## src/rtl/simple_cpu_control.sv

```systemverilog
// Multi-cycle fetch/decode/execute control FSM for a small accumulator CPU.
// Define SIMPLE_CPU_ILLEGAL_TRAP_EN to send undefined opcodes to a sticky TRAP state.
module simple_cpu_control #(
  parameter int N   = 8,
  parameter int OPW = 4
) (
  input  logic           clk,
  input  logic           rst,
  input  logic [OPW-1:0] opcode,
  input  logic           zero,
  input  logic           mem_ready,
  output logic           pc_inc,
  output logic           pc_load,
  output logic           mar_en,
  output logic           mar_sel,
  output logic           ir_en,
  output logic           acc_en,
  output logic [1:0]     alu_op,
  output logic           mem_rd,
  output logic           mem_we,
  output logic           halted,
  output logic           illegal,
  output logic [2:0]     state
);

  localparam logic [2:0] S_RST  = 3'd0;
  localparam logic [2:0] S_F1   = 3'd1;
  localparam logic [2:0] S_F2   = 3'd2;
  localparam logic [2:0] S_DEC  = 3'd3;
  localparam logic [2:0] S_EX   = 3'd4;
  localparam logic [2:0] S_HALT = 3'd5;
  localparam logic [2:0] S_TRAP = 3'd6;

  localparam logic [OPW-1:0] OP_NOP = OPW'(0);
  localparam logic [OPW-1:0] OP_LDA = OPW'(1);
  localparam logic [OPW-1:0] OP_STA = OPW'(2);
  localparam logic [OPW-1:0] OP_ADD = OPW'(3);
  localparam logic [OPW-1:0] OP_SUB = OPW'(4);
  localparam logic [OPW-1:0] OP_JMP = OPW'(5);
  localparam logic [OPW-1:0] OP_JZ  = OPW'(6);
  localparam logic [OPW-1:0] OP_HLT = OPW'(15);

  // The opcode is the top OPW bits of an N-bit instruction word.
  if (OPW > N) begin : g_bad_width
    $error("simple_cpu_control: OPW must not exceed N");
  end

  logic [2:0] state_reg;
  logic [2:0] state_next;

  always_ff @(posedge clk or negedge rst) begin
    if (!rst) begin
      state_reg <= S_RST;
    end else begin
      state_reg <= state_next;
    end
  end

  assign state = state_reg;

  always_comb begin
    state_next = state_reg;
    pc_inc     = 1'b0;
    pc_load    = 1'b0;
    mar_en     = 1'b0;
    mar_sel    = 1'b0;
    ir_en      = 1'b0;
    acc_en     = 1'b0;
    alu_op     = 2'b00;
    mem_rd     = 1'b0;
    mem_we     = 1'b0;
    halted     = 1'b0;
    illegal    = 1'b0;
    case (state_reg)
      S_RST: state_next = S_F1;
      S_F1: begin
        mar_en     = 1'b1;
        state_next = S_F2;
      end
      S_F2: begin
        mem_rd = 1'b1;
        if (mem_ready) begin
          ir_en      = 1'b1;
          pc_inc     = 1'b1;
          state_next = S_DEC;
        end
      end
      S_DEC: begin
        case (opcode)
          OP_NOP: state_next = S_F1;
          OP_HLT: state_next = S_HALT;
          OP_JMP: begin
            pc_load    = 1'b1;
            state_next = S_F1;
          end
          OP_JZ: begin
            pc_load    = zero;
            state_next = S_F1;
          end
          OP_LDA, OP_STA, OP_ADD, OP_SUB: begin
            mar_en     = 1'b1;
            mar_sel    = 1'b1;
            state_next = S_EX;
          end
          default: begin
`ifdef SIMPLE_CPU_ILLEGAL_TRAP_EN
            state_next = S_TRAP;
`else
            state_next = S_F1;
`endif
          end
        endcase
      end
      S_EX: begin
        // IR is frozen here, so the opcode still names the instruction being executed.
        if (opcode == OP_STA) begin
          mem_we = 1'b1;
          if (mem_ready) begin
            state_next = S_F1;
          end
        end else begin
          mem_rd = 1'b1;
          if (mem_ready) begin
            acc_en     = 1'b1;
            state_next = S_F1;
            case (opcode)
              OP_ADD:  alu_op = 2'b01;
              OP_SUB:  alu_op = 2'b10;
              default: alu_op = 2'b00;
            endcase
          end
        end
      end
      S_HALT: halted = 1'b1;
      S_TRAP: begin
`ifdef SIMPLE_CPU_ILLEGAL_TRAP_EN
        illegal = 1'b1;
`endif
        state_next = S_TRAP;
      end
      default: state_next = S_RST;
    endcase
  end

endmodule

```

## config.mk

```make
export PLATFORM = asap7
export DESIGN_NAME = simple_cpu_control
export DESIGN_NICKNAME = d
export VERILOG_FILES = /design/src/rtl/simple_cpu_control.sv
export SDC_FILE = /design/constraint.sdc
export NUM_CORES = 1
export LEC_CHECK = 0
export ABC_CLOCK_PERIOD_IN_PS = 330
export BUFFER_PORTS_ARGS = -buffer_cell BUFx2_ASAP7_75t_R
export CAP_MARGIN = 15
export CORE_MARGIN = 1
export CORE_UTILIZATION = 30
export CORNER = BC
export DETAILED_ROUTE_END_ITERATION = 10
export GPL_ROUTABILITY_DRIVEN = 0
export GPL_TIMING_DRIVEN = 0
export SLEW_MARGIN = 10
export SYNTH_ARGS = -nofsm -noshare
export SYNTH_HDL_FRONTEND = slang
export SYNTH_SLANG_ARGS = --single-unit
```

## constraint.sdc

```tcl
# times in ps, capacitances in fF
create_clock -name clk -period 330 [get_ports clk]
set_input_delay 33 -clock clk [delete_from_list [all_inputs] [get_ports clk]]
set_output_delay 33 -clock clk [all_outputs]
set_load 0.5 [all_outputs]
```

# After elaboration in Yosys (flattened, before gate mapping)
# Cells that the tools add are included.
totals:
  regBits: 3
  input_bits: 8
  out_inout_bits: 15
  word_cells: 42
classes:
  eq_ne: 15
  n_mux: 22
  n_bitwise: 1
  n_reduce_logical: 3
ops:
  columns: ["operator", "count"]
  rows:
  - ["$pmux W3 S7", 1]
  - ["$eq A4 B3 Y1 const B", 3]
  - ["$mux W1", 11]
  - ["$eq A3 B3 Y1 const B", 3]
  - ["$eq A4 B2 Y1 const B", 2]
  - ["$eq A3 B2 Y1 const B", 2]
  - ["$mux W2", 3]
  - ["$mux W3", 2]
  - ["$pmux W1 S2", 3]
  - ["$pmux W3 S2", 1]
  - ["$eq A4 B1 Y1 const B", 1]
  - ["$eq A4 B4 Y1 const B", 1]
  - ["$ne A2 B2 Y1 const B", 2]
  - ["$pmux W2 S2", 1]
  - ["$reduce_or A4 Y1", 1]
  - ["$eq A3 B1 Y1 const B", 1]
  - ["$logic_not A3 Y1", 1]
  - ["$reduce_and A3 Y1", 1]
  - ["$not A1 Y1", 1]

# Longest topological paths before layout
# Gate-level depths: netlist of the first run.
logic_depth:
  word_depth: 5
  depth_mapped: 4
  ltp_nobuf: 3

# Least setup slack after synthesis of the first run
# No wires, ideal clock.
synth_timing:
  kind: "register -> output"
  startpoint: "register state_reg[1], in the netlist state[1]"
  endpoint: "output port pc_inc"
  arrival_time_ps: 121.3
  required_ps: 297.0
  path_slack_ps: 175.7
  path_stages_with_launch: 5
  n_path_buf: 1
  path_cell_list: "DFFASRHQNx1 -> INVx2 -> AND2x2 -> AND3x1 -> BUFx2"
synth_between:
  elab_chain_len: 2
synth_rtl:
  columns: ["element", "line_no", "source"]
  rows:
  - ["from (decl)", "48", "logic [2:0] state_reg;"]
  - ["from (signal assigned)", "55", "state_reg <= state_next;"]
  - ["$eq A3 B2 Y1", null, null]
  - ["$mux W1", null, null]
  - ["to (decl)", "12", "output logic pc_inc,"]
# No other way between the ends.

# Worst setup path in the final report of the first run
layout_timing:
  startpoint: "register state_reg[1], in the netlist state[1]"
  endpoint: "output port pc_inc"
layout_between:
  elab_chain_len: 2
layout_rtl:
  columns: ["element", "line_no", "source"]
  rows:
  - ["$eq A3 B2 Y1", "74", "case (state_reg)"]
  - ["$mux W1", "74", null]
# No other way between the ends.

==> flow_metrics.env, run 1 <==
export IMPL_worstRegToRegCells=3
export IMPL_die_w_um=6.447
export IMPL_fin_setup_tns_ps=0
export IMPL_critPathMaxFanout=7
export IMPL_switching_share_pct=39.20
export IMPL_core_region_area_um2=18.90
export IMPL_design_final_nets=86
export IMPL_p_clk_share_pct=13.2
export IMPL_hold_worst_slack_ps=0.5675
export IMPL_avgSynthCellArea_um2=0.1187
export IMPL_switchingPower_uw=67.96
export IMPL_flow_area_growth_from_synthesis_pct=47.91
export IMPL_post_cts_resize_count=0
export IMPL_seq_power_share_pct=18.7
export IMPL_clockBufferDepth=2
export IMPL_fmax_mhz=4947
export IMPL_r2r_setup_slack_ps=189
export IMPL_first_pass_iters=3
export IMPL_floorplan_io_pins=23
export IMPL_ir_worst_vdd_v=0.004528
export IMPL_clk_root_buffer_cell="BUFx2"
export IMPL_postRouteAntennaNets=0
export IMPL_drcViolationCount=0
export IMPL_cp_required_ps=297
export IMPL_drt_vias_per_instance=4.917
export IMPL_largest_register_ffs=3
export IMPL_drtIter0Drc=8
export IMPL_grt_busiest_layer="M3"
export IMPL_worstSetupPathType="flop to output port"
export IMPL_grtUsagem3_pct=7.887
export IMPL_syn_instance_count=50
export IMPL_drive_gt1_share_pct=58.44
export IMPL_clock_sinks=3
export IMPL_via_count_of_the_first_global_routing_pass=579
export IMPL_setup_viol=0
export IMPL_portbufs=21
export IMPL_grt_setup_unrepaired="false"
export IMPL_synth_top_area_cell="DFFASRHQNx1"
export IMPL_synth_top_area_share_pct=19.16
export IMPL_timing_worst_slew_pin_value_ps=52.22
export IMPL_numCtsBuffers=3
export IMPL_die_area_um2=41.56
export IMPL_clkSlewWorstSetupHoldPaths_ps=7
export IMPL_start_kind="flop"
export IMPL_timing_final_hold_violations=0
export IMPL_synthTopCellsByArea="DFFASRHQNx1, AND4x1, AND3x1"
export IMPL_critical_path_reg2reg_endpoint="state[2]"
export IMPL_antenna_cells=0
export IMPL_report_final_slew_viol_count=0
export IMPL_seq_area_frac_synth_pct=19.16
export IMPL_gr_usage_m2_pct=6.937
export IMPL_gr_usage_m4_pct=1.515
export IMPL_detail_route_wirelength_um=127
export IMPL_worst_ep_arrival_time_ps=169
export IMPL_pwr_density_cell_mw_per_mm2=19750
export IMPL_place_hpwl_um=108.2
export IMPL_grt_overflow_total=0
export IMPL_dieHeight_um=6.447
export IMPL_htreeDepth=1
export IMPL_routed_wire_length_per_instance_um=1.165
export IMPL_netlist_area_um2=5.934
export IMPL_tritoncts="done"
export IMPL_fill_cells=122
export IMPL_start_util_pct=31.40
export IMPL_dp_cells=105
export IMPL_critical_path_endpoint_type="output port"
export IMPL_yosysWarningCount=1
export IMPL_power_report_internal_total_uw=105.4
export IMPL_regToRegStartpoint="state[1]"
export IMPL_cellLeakagePower_uw=0.004892
export IMPL_grt_first_pass_wirelength_um=213
export IMPL_worst_slew_margin_rel_pct=83.68
export IMPL_clkLatencyLatePin_ps=25
export IMPL_layout_cells_non_filler=109
export IMPL_std_cell_rows=16
export IMPL_post_route_min_period_ps=202.1
export IMPL_synth_cell_types=25
export IMPL_gate_power_share_pct=68.1
export IMPL_worst_clock_skew_ps=0.8289
export IMPL_class_of_the_worst_hold_path="input port to asynchronous set/reset pin"
export IMPL_timing_final_crit_share_pct=61.25
export IMPL_result_of_the_run="complete, no violations"
export IMPL_grt_total_usage_pct=3.892
export IMPL_cts_hold_repair_buffers=0
export IMPL_yosys_register_bits=3
export IMPL_vias=536
export IMPL_post_cts_setup_buffer_count=0
export IMPL_maximum_number_of_pins_on_one_net_before_global_route_repair=10
export IMPL_cap_violations=0
[synthesized netlist by cell type]
master / instances
AND3x1: 6
AND4x1: 6
AND2x2: 4
INVx1: 4
DFFASRHQNx1: 3
OA211x2: 3
AND2x4: 2
BUFx2: 2
BUFx6f: 2
INVx4: 2
NOR3x1: 2
AND5x1: 1
AO211x2: 1
AO21x1: 1
AO32x1: 1
AOI211x1: 1
INVx2: 1
NAND2x1: 1
OA21x2: 1
OA31x2: 1
OR2x2: 1
OR3x1: 1
OR4x1: 1
TIEHIx1: 1
TIELOx1: 1
[layout make-up]
class                   instances  area, um2  share of cell area (%)
multi-input cells              34      3.864                   44.02
inverters                       7     0.4082                   4.651
clock buffers                   4     0.2916                   3.322
flip-flops and latches          3      1.137                   12.96
tie cells                       4     0.1750                   1.993
well taps                      32     0.9331                   10.63
repair buffers                 21      1.531                   17.44
plain buffers                   4     0.4374                   4.983
[worst max-delay path by stage]
stage / cells past startpoint / slack (ps) / to / start
finish: 5 / 128 / pc_inc / state[1]
global route: 5 / 124 / pc_inc / state[1]
CTS: 5 / 128 / pc_inc / state[1]
detailed placement: 5 / 156 / pc_inc / state[1]
global placement: 5 / 156 / pc_inc / state[1]
floorplan: 4 / 176 / pc_inc / state[1]
[worst max-delay path: stages (launching register included)]
cell and delay (ps):
DFFASRHQNx1 60, INVx2 19, AND2x2 19, AND3x1 20
BUFx2 14, BUFx2 12
[stage by stage]
stage	util, %	cell area [um2]	setup WS [ps]	total power (uW)
finish	46.45	8.777	127.9	173.4
global placement	44.91	8.486	156.0	151.2
CTS	46.45	8.777	128.2	175.2
floorplan	-	6.022	175.7	121.5
global route	46.45	8.777	124.3	180.3
detailed placement	44.91	8.486	155.6	152.1
[routing by layer]
layer  wire (um)  share of wire, %
M5             8               6.3
M4            12               9.4
M3            62                49
M2            43                34
M7             0                 0
M6             0                 0
[power groups by stage]
stage	clock network [uW]	logic, uW	registers (uW)
4_1_cts	23.2	120	32.6
2_1_floorplan	0	89.9	31.6
3_5_place_dp	0	119	32.8
3_3_place_gp	0	119	32.6
5_1_grt	23.8	124	32.9
6_report	22.8	118	32.4
[cell families after synthesis]
logic type	Yosys count	share of synthesized area, %
simple gates	25	43.49
buf+inv	11	14.25
flops	3	19.16
other cells	2	1.474
compound gates	9	21.62
[layout by cell type, fill, tap and decap left out]
cell type / n
AOI211x1: 1
AO211x2: 1
AND4x1: 6
AND5x1: 1
BUFx6f: 2
OR3x1: 1
DFFASRHQNx1: 3
TIELOx1: 1
INVx1: 4
AO21x1: 1
AND2x2: 4
AO32x1: 1
INVx4: 2
BUFx2: 27
AND2x4: 2
OA21x2: 1
INVx2: 1
OR2x2: 1
NOR3x1: 2
OA31x2: 1
AND3x1: 6
OR4x1: 1
TIEHIx1: 3
OA211x2: 3
NAND2x1: 1
Power figures use the tool's default switching activity.
==> run 2: changes to the inputs <==
--- a/config.mk
+++ b/config.mk
@@ -5,7 +5,7 @@
 export SDC_FILE = /design/constraint.sdc
 export NUM_CORES = 1
 export LEC_CHECK = 0
-export ABC_CLOCK_PERIOD_IN_PS = 330
+export ABC_CLOCK_PERIOD_IN_PS = 175
 export BUFFER_PORTS_ARGS = -buffer_cell BUFx2_ASAP7_75t_R
 export CAP_MARGIN = 15
 export CORE_MARGIN = 1
==> constraint.sdc (replaced) <==
# times in ps, capacitances in fF
create_clock -name clk -period 175 [get_ports clk]
set_input_delay 17.5 -clock clk [delete_from_list [all_inputs] [get_ports clk]]
set_output_delay 17.5 -clock clk [all_outputs]
set_load 0.5 [all_outputs]
==> flow_metrics.env, run 2 (synthesis results as in run 1) <==
export IMPL_class_of_the_worst_hold_path="input port to asynchronous set/reset pin"
export IMPL_route_layer_m2_wl_um=49
export IMPL_numCtsBuffers=3
export IMPL_mostFrequentLayoutCells="BUFx2, AND4x1, AND3x1"
export IMPL_flow_area_growth_from_synthesis_pct=55.04
export IMPL_drcViolationCount=0
export IMPL_worst_slew_margin_rel_pct=92.06
export IMPL_drive_gt1_share_pct=62.20
export IMPL_postRouteAntennaNets=0
export IMPL_start_kind="flop"
export IMPL_grt_setup_unrepaired="false"
export IMPL_post_route_min_period_ps=169.6
export IMPL_critical_path_endpoint_type="output port"
export IMPL_clkLatencyLatePin_ps=25
export IMPL_placement_setup_worst_slack_ps=16.06
export IMPL_detail_route_wirelength_um=136
export IMPL_design_final_nets=91
export IMPL_ir_worst_vdd_v=0.008206
export IMPL_grt_total_usage_pct=4.102
export IMPL_cellLeakagePower_uw=0.005214
export IMPL_postPlaceCellArea_um2=8.486
export IMPL_antenna_cells=0
export IMPL_crit_path_top_delay_cell="DFFASRHQNx1"
export IMPL_htreeDepth=1
export IMPL_start_util_pct=31.40
export IMPL_grt_first_pass_wirelength_um=225
export IMPL_setup_viol=0
export IMPL_timing_final_hold_violations=0
export IMPL_path_delay_family="simple AND/OR/NAND/NOR gates"
export IMPL_timing_worst_slew_pin_value_ps=25.40
export IMPL_worstSetupStartpoint="state[2]"
export IMPL_pwr_density_cell_mw_per_mm2=38150
export IMPL_finalPower_uw=350.9
export IMPL_report_final_slew_viol_count=0
export IMPL_worstSetupPathType="flop to output port"
export IMPL_clockBufferDepth=2
export IMPL_r2r_setup_slack_ps=28
export IMPL_design_area_um2=9.200
export IMPL_crit_end="alu_op[0]"
export IMPL_routed_wire_length_per_instance_um=1.193
export IMPL_worst_clock_skew_ps=0.9238
export IMPL_clk_root_buffer_cell="BUFx2"
export IMPL_worst_ep_arrival_time_ps=152
export IMPL_critPathMaxFanout=9
export IMPL_place_hpwl_um=108.2
export IMPL_drt_vias_per_instance=5.123
export IMPL_critical_path_buf_inv_count=3
export IMPL_layout_commonest_cell="BUFx2"
export IMPL_die_w_um=6.447
export IMPL_result_of_the_run="complete, no violations"
export IMPL_grt_overflow_total=0
export IMPL_tritoncts="done"
export IMPL_die_area_um2=41.56
export IMPL_largest_register_ffs=3
export IMPL_drtIter0Drc=6
export IMPL_regToRegStartpoint="state[1]"
export IMPL_worstSetupPathDepth=5
export IMPL_fmax_mhz=5895
export IMPL_core_region_area_um2=18.90
export IMPL_portbufs=21
export IMPL_critical_path_cell_chain="BUFx6f > INVx4 > AND2x4 > AND5x1 > BUFx2"
export IMPL_clock_sinks=3
export IMPL_floorplan_io_pins=23
export IMPL_worst_slack_ps=5.365
export IMPL_critical_path_max_stage_delay_ps=41
export IMPL_std_cell_rows=16
export IMPL_hold_worst_slack_ps=7.700
export IMPL_maximum_number_of_pins_on_one_net_before_global_route_repair=10
export IMPL_cp_required_ps=158
export IMPL_dieHeight_um=6.447
export IMPL_fin_setup_tns_ps=0
export IMPL_clkSlewWorstSetupHoldPaths_ps=7
export IMPL_worstRegToRegCells=5
export IMPL_m3RoutedLength_um=65
export IMPL_vias=584
export IMPL_timing_final_crit_share_pct=96.93
export IMPL_first_pass_iters=2
export IMPL_critical_path_reg2reg_endpoint="state[0]"
export IMPL_m4_wirelength_um=12
export IMPL_via_count_of_the_first_global_routing_pass=592
export IMPL_cap_violations=0
-- run 2: cell count changes in the layout (fill, tap and decap cells not counted) --
cell	previous run	this run
BUFx2	27	29
BUFx3	0	3
AND3x2	0	1
AND3x1	6	5
-- run 2: layer usage --
layer	track usage (%)	up-vias	share of wire, %
M7	0	-	0
M6	0	0	0
M5	2.795	0	5.9
M4	1.515	14	8.8
M3	8.116	30	48
M2	7.748	301	36
M1	-	239	-
-- run 2: worst min path at each step --
stage	from	end	slack (ps)	depth (start not counted)
floorplan	rst	state[0]	0.6	0
global placement	rst	state[2]	12	1
detailed placement	rst	state[2]	12	1
CTS	rst	state[0]	8	3
global route	rst	state[0]	8	3
finish	rst	state[0]	8	3
-- run 2: through the flow --
stage | utilization (%) | instances
floorplan | - | 52
global placement | 44.91 | 105
detailed placement | 44.91 | 105
CTS | 48.15 | 113
global route | 48.69 | 114
finish | 48.69 | 114
-- run 2: power by group --
part	total (uW)	switching [uW]	internal (uW)
clock	43.3	13.5	29.8
sequential	53.7	8.39	45.3
combinational	254	112	142
-- run 2: worst reg2reg max path, delay by kind of cell (launching register included) --
family                 cells  stage delay [ps]
AOI/OAI and AO/OA          1               25
DFF                        1               46
buffers and inverters      2               35
and+or+nand+nor            2               37
-- run 2: what timing repair did --
item	4_1_cts	5_1_grt
hold endpoints to repair	3	0
hold buffers	2	0
gates cloned	0	0
resized for setup	0	1
setup endpoints to repair	4	1
setup buffers	2	1
-- run 2: area by class of cell --
type / instances / area (um2)
tie cells: 4 / 0.1750
repair buffers: 26 / 1.939
multi-input cells: 34 / 3.878
plain buffers: 4 / 0.4374
fillers: 122 / 9.696
flip-flops and latches: 3 / 1.137
inverters: 7 / 0.4082
clock buffers: 4 / 0.2916
well taps: 32 / 0.9331
==> run 3: changes to the inputs <==
--- a/config.mk
+++ b/config.mk
@@ -6,12 +6,12 @@
 export NUM_CORES = 1
 export LEC_CHECK = 0
 export ABC_CLOCK_PERIOD_IN_PS = 175
-export BUFFER_PORTS_ARGS = -buffer_cell BUFx2_ASAP7_75t_R
 export CAP_MARGIN = 15
 export CORE_MARGIN = 1
 export CORE_UTILIZATION = 30
 export CORNER = BC
 export DETAILED_ROUTE_END_ITERATION = 10
+export DONT_BUFFER_PORTS = 1
 export GPL_ROUTABILITY_DRIVEN = 0
 export GPL_TIMING_DRIVEN = 0
 export SLEW_MARGIN = 10
==> flow_metrics.env, run 3 (synthesis results as in run 1) <==
export IMPL_m3RoutedLength_um=57
export IMPL_setup_viol=0
export IMPL_drt_vias_per_instance=5.457
export IMPL_grt_first_pass_wirelength_um=206
export IMPL_result_of_the_run="complete, no violations"
export IMPL_grt_overflow_total=0
export IMPL_vias=502
export IMPL_core_region_area_um2=18.90
export IMPL_report_final_slew_viol_count=0
export IMPL_drive_gt1_share_pct=46.67
export IMPL_htreeDepth=1
export IMPL_detail_route_wirelength_um=126
export IMPL_dieHeight_um=6.447
export IMPL_std_cell_rows=16
export IMPL_worst_ep_arrival_time_ps=141
export IMPL_antenna_cells=0
export IMPL_timing_final_crit_share_pct=90.52
export IMPL_m4_wirelength_um=14
export IMPL_clock_sinks=3
export IMPL_tritoncts="done"
export IMPL_layout_commonest_cell="BUFx2"
export IMPL_maximum_number_of_pins_on_one_net_before_global_route_repair=10
export IMPL_largest_register_ffs=3
export IMPL_first_pass_iters=2
export IMPL_numCtsBuffers=3
export IMPL_cp_required_ps=158
export IMPL_portbufs=0
export IMPL_design_final_nets=69
export IMPL_post_route_min_period_ps=158.4
export IMPL_via_count_of_the_first_global_routing_pass=510
export IMPL_worstSetupPathType="flop to output port"
export IMPL_cap_violations=0
export IMPL_drtIter0Drc=5
export IMPL_timing_worst_slew_pin_value_ps=26.05
export IMPL_pwr_density_cell_mw_per_mm2=38960
export IMPL_ff_latch_area_um2=1.137
export IMPL_start_kind="flop"
export IMPL_critPathMaxFanout=9
export IMPL_hold_worst_slack_ps=7.144
export IMPL_critical_path_endpoint_type="output port"
export IMPL_start_util_pct=31.40
export IMPL_worst_clock_skew_ps=0.7893
export IMPL_multi_input_area_um2=3.864
export IMPL_class_of_the_worst_hold_path="input port to flop"
export IMPL_grt_total_usage_pct=3.945
export IMPL_ir_worst_vdd_v=0.01252
export IMPL_clk_root_buffer_cell="BUFx2"
export IMPL_clockBufferDepth=2
export IMPL_mostFrequentLayoutCells="BUFx2, AND3x1, AND4x1"
export IMPL_fill_cells=110
export IMPL_fmax_mhz=6313
export IMPL_route_layer_m2_wl_um=43
export IMPL_finalPower_uw=294.2
export IMPL_grt_setup_unrepaired="false"
export IMPL_place_hpwl_um=101.7
export IMPL_drcViolationCount=0
export IMPL_floorplan_io_pins=23
export IMPL_flow_area_growth_from_synthesis_pct=27.27
export IMPL_clkLatencyLatePin_ps=25
export IMPL_fin_setup_tns_ps=0
export IMPL_die_area_um2=41.56
export IMPL_die_w_um=6.447
export IMPL_cellLeakagePower_uw=0.003973
export IMPL_routed_wire_length_per_instance_um=1.370
export IMPL_worst_slew_margin_rel_pct=91.86
export IMPL_timing_final_hold_violations=0
export IMPL_postRouteAntennaNets=0
export IMPL_clkSlewWorstSetupHoldPaths_ps=7
==> run 3: cell types whose count changed in the layout (fill, tap and decap cells not counted), sizes merged <==
cell	previous run	this run
BUF	34	12
==> run 3: worst paths after layout <==
| check | cells past startpoint | slack (ps) | end | startpoint |
|---|---|---|---|---|
| max | 4 | 17 | pc_load | state[0] |
| min | 2 | 7 | state[2] | opcode[3] |
| max reg2reg | 4 | 40 | state[0] | state[1] |
| min reg2reg | 3 | 67 | state[2] | state[2] |
| max in group asynchronous | 3 | 156 | state[2] | rst |
| min in group asynchronous | 3 | 8 | state[0] | rst |
==> run 3: where the power goes <==
group | internal, uW | switching, uW | leakage, uW
Combinational | 101 | 95.8 | 0.00345
Clock | 29.8 | 13.3 | 0.000174
Sequential | 45.3 | 8.57 | 0.000344
==> run 3: area by class of cell <==
class                           count  area share [%]
Multi-Input combinational cell     34           51.16
Buffer                              4           5.792
Tie cell                            4           2.317
Sequential cell                     3           15.06
Inverter                            7           5.405
Tap cell                           32           12.36
Clock buffer                        4           3.861
Timing Repair Buffer                4           4.054
==> run 3: timing repair <==
item                                   in CTS  in global routing
setup buffers                               1                  0
setup endpoints to repair                   1                  0
resized for setup                           0                  0
endpoints found under the hold margin       3                  0
hold buffers                                3                  0
==> run 3: worst max-delay path, stage by stage (launching register included) <==
cell         delay, ps
DFFASRHQNx1         41
BUFx6f              18
INVx4               10
AND3x1              24
OA211x2             21
==> run 3: through the flow <==
stage / setup WS, ps / cell area, um2 / util [%] / cells
after global placement: 27.56 / 6.955 / 36.81 / 84
after global routing: 10.90 / 7.552 / 39.97 / 92
after CTS: 16.01 / 7.552 / 39.97 / 92
after floorplan: 36.16 / 6.022 / - / 52
final: 16.60 / 7.552 / 39.97 / 92
after detailed placement: 26.94 / 6.955 / 36.81 / 84
==> run 3: routing by layer <==
layer  vias up  track usage [%]  part of all wire [%]
M1         195                -                     -
M2         251            7.297                    34
M3          41            7.734                    45
M4          15            1.919                    11
M5           0            2.484                   7.9
M6           0                0                     0
M7           -                0                     0
